File: config.mk
export PLATFORM = asap7
export DESIGN_NAME = flag_unit
export DESIGN_NICKNAME = d
export VERILOG_FILES = /design/src/rtl/flag_unit.sv
export SDC_FILE = /design/constraint.sdc
export NUM_CORES = 1
export LEC_CHECK = 0
export ABC_CLOCK_PERIOD_IN_PS = 225
export BUFFER_PORTS_ARGS = -buffer_cell BUFx2_ASAP7_75t_R
export CAP_MARGIN = 15
export CORE_MARGIN = 1
export CORE_UTILIZATION = 55
export CORNER = TC
export DETAILED_ROUTE_END_ITERATION = 8
export PLACE_DENSITY = 0.8
export SLEW_MARGIN = 20
export SYNTH_ARGS = -nofsm -noshare
export SYNTH_HDL_FRONTEND = slang
export SYNTH_SLANG_ARGS = --single-unit
File: constraint.sdc
# times in ps, capacitances in fF
create_clock -name clk -period 225 [get_ports clk]
set_input_delay 22.5 -clock clk [delete_from_list [all_inputs] [get_ports clk]]
set_output_delay 22.5 -clock clk [all_outputs]
set_load 2 [all_outputs]
File: src/rtl/flag_unit.sv
// Flag register, branch-condition evaluator and LIFO flag save stack for the single-cycle CPU.
// Latency: flags/count/err update one clk after we_flags/push/pop; cond_true is combinational.
// Backpressure: none; push when full and pop when empty are dropped and recorded in sticky err bits.
//
// Ports:
//   clk, reset            rising-edge clock, asynchronous active-low reset
//   we_flags              load {carry_in, zero_in, negative_in} into the flag register
//   carry_in/zero_in/negative_in  ALU status flags
//   cond[2:0]             branch condition select (always/z/~z/c/~c/n/~n/never)
//   push, pop             save / restore the flag register on the stack
//   clr_err               clear err_ovf/err_unf
//   flags[2:0]            registered {carry, zero, negative}
//   cond_true             selected condition holds
//   count                 occupied stack entries 0..DEPTH
//   stack_full/stack_empty  derived from registered count only
//   err_ovf/err_unf       sticky overflow / underflow
//
// Build option: define FLAG_BYPASS_EN to forward incoming ALU flags into cond_true
// while we_flags=1 and no valid pop is in progress.

module flag_unit #(
    parameter int DEPTH = 4,
    parameter int PTR_W = 2
) (
    input  logic             clk,
    input  logic             reset,
    input  logic             we_flags,
    input  logic             carry_in,
    input  logic             zero_in,
    input  logic             negative_in,
    input  logic [2:0]       cond,
    input  logic             push,
    input  logic             pop,
    input  logic             clr_err,
    output logic [2:0]       flags,
    output logic             cond_true,
    output logic [PTR_W:0]   count,
    output logic             stack_full,
    output logic             stack_empty,
    output logic             err_ovf,
    output logic             err_unf
);

    localparam logic [PTR_W:0] FULL_CNT = (PTR_W+1)'(DEPTH);

    logic [2:0]       stack_mem [DEPTH];
    logic             push_only;
    logic             pop_only;
    logic             do_push;
    logic             do_pop;
    logic             ovf_evt;
    logic             unf_evt;
    logic [PTR_W-1:0] wr_idx;
    logic [PTR_W-1:0] top_idx;
    logic [2:0]       alu_flags;
    logic [2:0]       eval_flags;

    assign stack_full  = (count == FULL_CNT);
    assign stack_empty = (count == '0);

    // Simultaneous push and pop cancel out: no stack activity and no error.
    assign push_only = push & ~pop;
    assign pop_only  = pop & ~push;
    assign do_push   = push_only & ~stack_full;
    assign do_pop    = pop_only & ~stack_empty;
    assign ovf_evt   = push_only & stack_full;
    assign unf_evt   = pop_only & stack_empty;

    // count==DEPTH has zero low bits, so wr_idx-1 still lands on the top entry.
    assign wr_idx  = count[PTR_W-1:0];
    assign top_idx = wr_idx - PTR_W'(1);

    assign alu_flags = {carry_in, zero_in, negative_in};

    // Stack contents need no reset; only count decides which entries are live.
    always_ff @(posedge clk) begin
        if (do_push) begin
            stack_mem[wr_idx] <= flags;
        end
    end

    always_ff @(posedge clk or negedge reset) begin
        if (!reset) begin
            flags   <= 3'b000;
            count   <= '0;
            err_ovf <= 1'b0;
            err_unf <= 1'b0;
        end else begin
            // A valid pop restores the saved word and beats a same-cycle flag write.
            if (do_pop) begin
                flags <= stack_mem[top_idx];
            end else if (we_flags) begin
                flags <= alu_flags;
            end

            if (do_push) begin
                count <= count + (PTR_W+1)'(1);
            end else if (do_pop) begin
                count <= count - (PTR_W+1)'(1);
            end

            // A fresh error in the clearing cycle keeps the bit set.
            err_ovf <= ovf_evt | (err_ovf & ~clr_err);
            err_unf <= unf_evt | (err_unf & ~clr_err);
        end
    end

`ifdef FLAG_BYPASS_EN
    // Forward the incoming flags so compare-and-branch resolves in one CPU cycle.
    assign eval_flags = (we_flags && !do_pop) ? alu_flags : flags;
`else
    assign eval_flags = flags;
`endif

    always_comb begin
        cond_true = 1'b0;
        case (cond)
            3'b000:  cond_true = 1'b1;
            3'b001:  cond_true = eval_flags[1];
            3'b010:  cond_true = ~eval_flags[1];
            3'b011:  cond_true = eval_flags[2];
            3'b100:  cond_true = ~eval_flags[2];
            3'b101:  cond_true = eval_flags[0];
            3'b110:  cond_true = ~eval_flags[0];
            default: cond_true = 1'b0;
        endcase
    end

endmodule

==> results of run 1 <==
-- layout make-up --
class,instances,share of cell area
Timing Repair Buffer,46,0.181
Inverter,20,0.0438
Multi-Input combinational cell,81,0.384
Sequential cell,20,0.306
Tap cell,38,0.0520
Tie cell,8,0.0164
Clock buffer,4,0.0157
-- sequential cells by signal, summed over array words and instances, names as in the netlist --
signal / cells
stack_mem: 12
count: 3
flags: 3
err_ovf: 1
err_unf: 1
-- layer usage --
metal,global-route usage,vias to the layer above
M7,0,-
M6,0,0
M5,0.0436,0
M4,0.0239,20
M3,0.145,97
M2,0.153,692
M1,-,522
-- repair_timing --
item / CTS / global route
setup endpoints to repair: 4 / 8
setup buffers: 8 / 5
pin swaps: 2 / 1
resized for setup: 5 / 7
cloned: 0 / 1
hold buffers: 4 / 0
hold endpoints to repair: 10 / 0
-- synthesized netlist by cell type, types with 2 or more instances --
| cell | number |
|---|---|
| BUFx3 | 3 |
| OR4x1 | 2 |
| OA21x2 | 9 |
| AND2x2 | 4 |
| NOR2x1 | 4 |
| OA211x2 | 10 |
| XOR2x2 | 2 |
| AOI21x1 | 6 |
| NAND2x1 | 15 |
| OR3x1 | 8 |
| AND3x1 | 7 |
| INVx1 | 18 |
| DFFASRHQNx1 | 8 |
| BUFx6f | 2 |
| AO32x1 | 2 |
| OR2x2 | 2 |
| INVx2 | 2 |
| DFFHQNx1 | 12 |
| AO21x1 | 6 |
-- logic make-up after synthesis --
family,Yosys count,synth area share
simple gates,45,0.252
compound gates,34,0.226
buf+inv,26,0.0971
flops,20,0.403
xor+xnor,2,0.0198
other cells,1,0.00270
-- worst paths after layout --
| path | start | to | cells past startpoint |
|---|---|---|---|
| setup / recovery | flags[0] | cond_true | 5 |
| hold / removal | pop | err_unf | 2 |
| setup reg to reg | count[0] | flags[1] | 6 |
| hold reg to reg | stack_mem[0][0] | stack_mem[0][0] | 1 |
| max in group asynchronous | reset | flags[1] | 4 |
| min in group asynchronous | reset | count[0] | 4 |
-- power by group through the flow --
stage          Clock [uW]  Combinational [uW]  Sequential, uW
2_1_floorplan           0                 203             211
3_3_place_gp            0                 238             219
3_5_place_dp            0                 242             221
4_1_cts              55.4                 276             210
5_1_grt              58.9                 315             214
6_report             55.6                 303             211
-- through the flow --
stage          instances  TNS [ps]
6_report             217     -33.6
5_1_grt              217     -52.2
4_1_cts              213     -32.4
3_5_place_dp         197         0
3_3_place_gp         197         0
2_1_floorplan        135         0
-- critical path, cell delays in order, from the launching register on --
cell and delay [ps]:
DFFASRHQNx1 70, INVx1 15, OA211x2 37, OR3x1 30, AND3x1 17, BUFx3 19
==> impl_metrics.tcl, run 1 <==
set metrics [dict create \
    clockBufferDepth 2 \
    power.switching_uw 203 \
    first_pass_iters 2 \
    m3_length_um 161 \
    cts_tree "done" \
    seqCellArea_sq_um 6.53 \
    clkPwrFrac 0.098 \
    fillers 142 \
    yosys.area.top_type "DFFHQNx1" \
    pwr-share-comb 0.532 \
    overflow 0 \
    critPathLaunchType "flop" \
    routed_via_density 6.13 \
    antenna_cells 0 \
    p_total_uw 569 \
    rrSetupSlack_ps 3 \
    rows 19 \
    status "finished with violations" \
    clock_latency_ps 49 \
    synthCells 128 \
    final_common_cell "BUFx2" \
    synthFlopType "DFFHQNx1" \
    powerDensity_nw_per_um2 26700 \
    switching_share 0.357 \
    drv_slew 0 \
    yosysSeqAreaShare 0.403 \
    place_area_sq_um 19.3 \
    core-area_sq_um 27.7 \
    place.gp.congestion 0.511 \
    synth_area_sq_um 16.2 \
    die_h_um 7.43 \
    final_hold_viol_count 0 \
    grt_pass1_vias 1293 \
    max_freq_mhz 3870 \
    layout.nets 192 \
    numPortBuffers 22 \
    p_leak_uw 0.0170 \
    end_kind "primary output" \
    h-tree-depth 1 \
    yosysTopAreaCellShare 0.216 \
    wl_m2_um 117 \
    clock-skew-final_ps 4.30 \
    place_ws_ps 12.8 \
    die_w_um 7.43 \
    syn_area_per_cell_sq_um 0.127 \
    timing.max_cap.violations 0 \
    slew_headroom 0.837 \
    grt_setup_unrepaired "yes" \
    ios 23 \
    routed_wirelength_um 339 \
    ctsRootBufferMaster "BUFx2" \
    wire_per_inst_um 1.56 \
    worstMarginPinSlew_ps 52.1 \
    grt_pass1_wl_um 528 \
    layout_setup_ws_ps -33.2 \
    timing.hold.ws_ps 3.90 \
    yosysWarnings 1 \
    drive_gt1_frac 0.464 \
    yosys-top-cells-area "DFFHQNx1 (22%), DFFASRHQNx1 (19%), NAND2x1 (8.1%)" \
    finalSetupViolCount 2 \
    max-vdd-ir-drop_uv 12800 \
    synth.distinct_cells 25 \
    drt_iter0_drc 27 \
    final_cell_area_sq_um 21.3 \
    cts.sinks 20 \
    ys_ff_latch 20 \
    routed.top_layer "M5" \
    post-dp-hpwl_um 246 \
    multi_input_comb_area_sq_um 8.19 \
    start_util 0.585 \
    cp.arrival_ps 236 \
    finalCritPeriodShare 1.15 \
    die_area_sq_um 55.2 \
    worstPathRequired_ps 203 \
    cts_buffers 3 \
    power_frac_seq 0.371 \
    area_growth_pct 31.5 \
    fin_crit_ps 258 \
    violations "negative setup slack" \
    grt_usage 0.0745 \
    postRouteAntennaNets 0 \
    vias 1331 \
    setup.worst_path.class "flop to primary output" \
    crit_fanout 3 \
    m4_length_um 37 \
    p_int_uw 366 \
    post-route-util 0.769 \
    mostFrequentLayoutCells "BUFx2 (26), BUFx3 (20), INVx1 (17)" \
    clkTransAtPathRegs_ps 36 \
    hp-class "input port to flop" \
    grt_max_degree 13 \
    async_flop_share 0.400 \
    route.detailed.drc 0 \
]
(Power assumes the default switching activity.)
==> run 2: changes to the inputs <==
Settings changed: CORE_ASPECT_RATIO from default to 1.2.
==> impl_metrics.tcl, run 2 (synthesis gave the netlist of run 1 again) <==
set metrics [dict create \
    finalCritPeriodShare 1.13 \
    ios 23 \
    cp.arrival_ps 232 \
    critPathLaunchType "flop" \
    place_ws_ps 0.315 \
    h-tree-depth 1 \
    powerDensity_nw_per_um2 26000 \
    overflow 0 \
    vias 1220 \
    grt_pass1_vias 1226 \
    grt_max_degree 15 \
    grt_setup_unrepaired "yes" \
    wl_m2_um 118 \
    routed_wirelength_um 308 \
    drt_iter0_drc 51 \
    worstMarginPinSlew_ps 47.6 \
    setup.worst_path.class "flop to primary output" \
    violations "negative setup slack" \
    hp-start "pop" \
    die_w_um 6.96 \
    crit_fanout 3 \
    fin_crit_ps 255 \
    r2r-start "count[0]" \
    status "finished with violations" \
    timing.hold.ws_ps 6.61 \
    route.detailed.drc 0 \
    layout_setup_ws_ps -29.9 \
    grt_usage 0.0731 \
    slew_headroom 0.851 \
    end_kind "primary output" \
    post-dp-hpwl_um 249 \
    layout.nets 186 \
    timing.max_cap.violations 0 \
    final_common_cell "BUFx2" \
    clkTransAtPathRegs_ps 34 \
    fillers 160 \
    die_area_sq_um 55.3 \
    start_util 0.582 \
    top_regs "stack_mem (12), count (3), flags (3)" \
    cts_buffers 3 \
    numPortBuffers 22 \
    m3_length_um 155 \
    largest_reg_flops 12 \
    routed_via_density 5.67 \
    clockBufferDepth 2 \
    max-vdd-ir-drop_uv 13700 \
    grt_pass1_wl_um 509 \
    p_int_uw 346 \
    first_pass_iters 3 \
    ctsRootBufferMaster "BUFx2" \
    finalSetupViolCount 1 \
    startpoint "flags[0]" \
    switching_share 0.357 \
    mostFrequentLayoutCells "BUFx2 (27), INVx1 (17), NAND2x1 (15), BUFx3 (15), DFFHQNx1 (12)" \
    cts.sinks 20 \
    place.gp.congestion 0.497 \
    hp-class "input port to flop" \
    clock_latency_ps 46 \
    clkPwrFrac 0.111 \
    area_growth_pct 27.7 \
    pwr-share-comb 0.502 \
    antenna_cells 0 \
    final_hold_viol_count 0 \
    cts_tree "done" \
    drive_gt1_frac 0.439 \
    drv_slew 0 \
    largest_register "stack_mem" \
    p_leak_uw 0.0161 \
    power_frac_seq 0.387 \
    worstPathRequired_ps 203 \
    max_freq_mhz 3920 \
    m4_length_um 29 \
    core-area_sq_um 27.9 \
    power.switching_uw 192 \
    postRouteAntennaNets 0 \
    wire_per_inst_um 1.43 \
    die_h_um 7.95 \
    rows 21 \
    clock-skew-final_ps 4.10 \
]
[run 2: layer usage]
layer / part of all wire / GRT usage / vias up
M1: - / - / 510
M2: 0.38 / 0.147 / 649
M3: 0.50 / 0.159 / 55
M4: 0.094 / 0.0259 / 6
M5: 0.016 / 0.0231 / 0
M6: 0 / 0 / 0
M7: 0 / 0 / -
[run 2: worst max-delay path, cell delays in order, from the launching register on]
cell,delay (ps)
DFFASRHQNx1,70
INVx1,15
OA211x2,37
OR3x1,29
AND3x1,16
BUFx3,19
[run 2: timing repair]
| action | CTS | global route |
|---|---|---|
| setup endpoints to repair | 6 | 6 |
| resized for setup | 2 | 2 |
| pin swaps | 1 | 1 |
| hold endpoints to repair | 10 | 0 |
| hold buffers | 4 | 0 |
| setup buffers | 5 | 2 |
| gates cloned | 0 | 0 |
[run 2: path summary, 6_finish.rpt]
path	to	slack (ps)	cells past startpoint
min in group asynchronous	count[1]	13	4
worst max register to register	stack_mem[3][1]	9	4
worst max-delay path	cond_true	-30	5
worst min-delay path	err_unf	7	2
worst min register to register	stack_mem[0][1]	52	1
max in group asynchronous	err_ovf	195	4
[run 2: stage by stage]
step / power (uW) / area, sq um / util / cells / setup TNS [ps]
2_1_floorplan: 413 / 16.5 / - / 135 / 0
4_1_cts: 541 / 20.6 / 0.739 / 214 / -31.5
3_5_place_dp: 466 / 19.4 / 0.698 / 201 / 0
6_report: 538 / 20.7 / 0.743 / 215 / -29.9
5_1_grt: 557 / 20.7 / 0.743 / 215 / -38.7
3_3_place_gp: 462 / 19.4 / 0.698 / 201 / 0
[run 2: power by group through the flow]
stage | sequential, uW | combinational [uW] | clock, uW
after floorplan | 211 | 203 | 0
after global placement | 216 | 247 | 0
after detailed placement | 216 | 250 | 0
after CTS | 210 | 270 | 60.9
after global routing | 211 | 282 | 64.0
final | 208 | 270 | 59.9
[run 2: final cells by class]
type                    instances  area [sq um]  area share
tie cells                       8         0.350      0.0169
multi-input cells              81          8.08       0.390
repair buffers                 40          3.21       0.155
well taps                      42          1.22      0.0592
flip-flops and latches         20          6.53       0.315
inverters                      20         0.919      0.0444
clock buffers                   4         0.394      0.0190
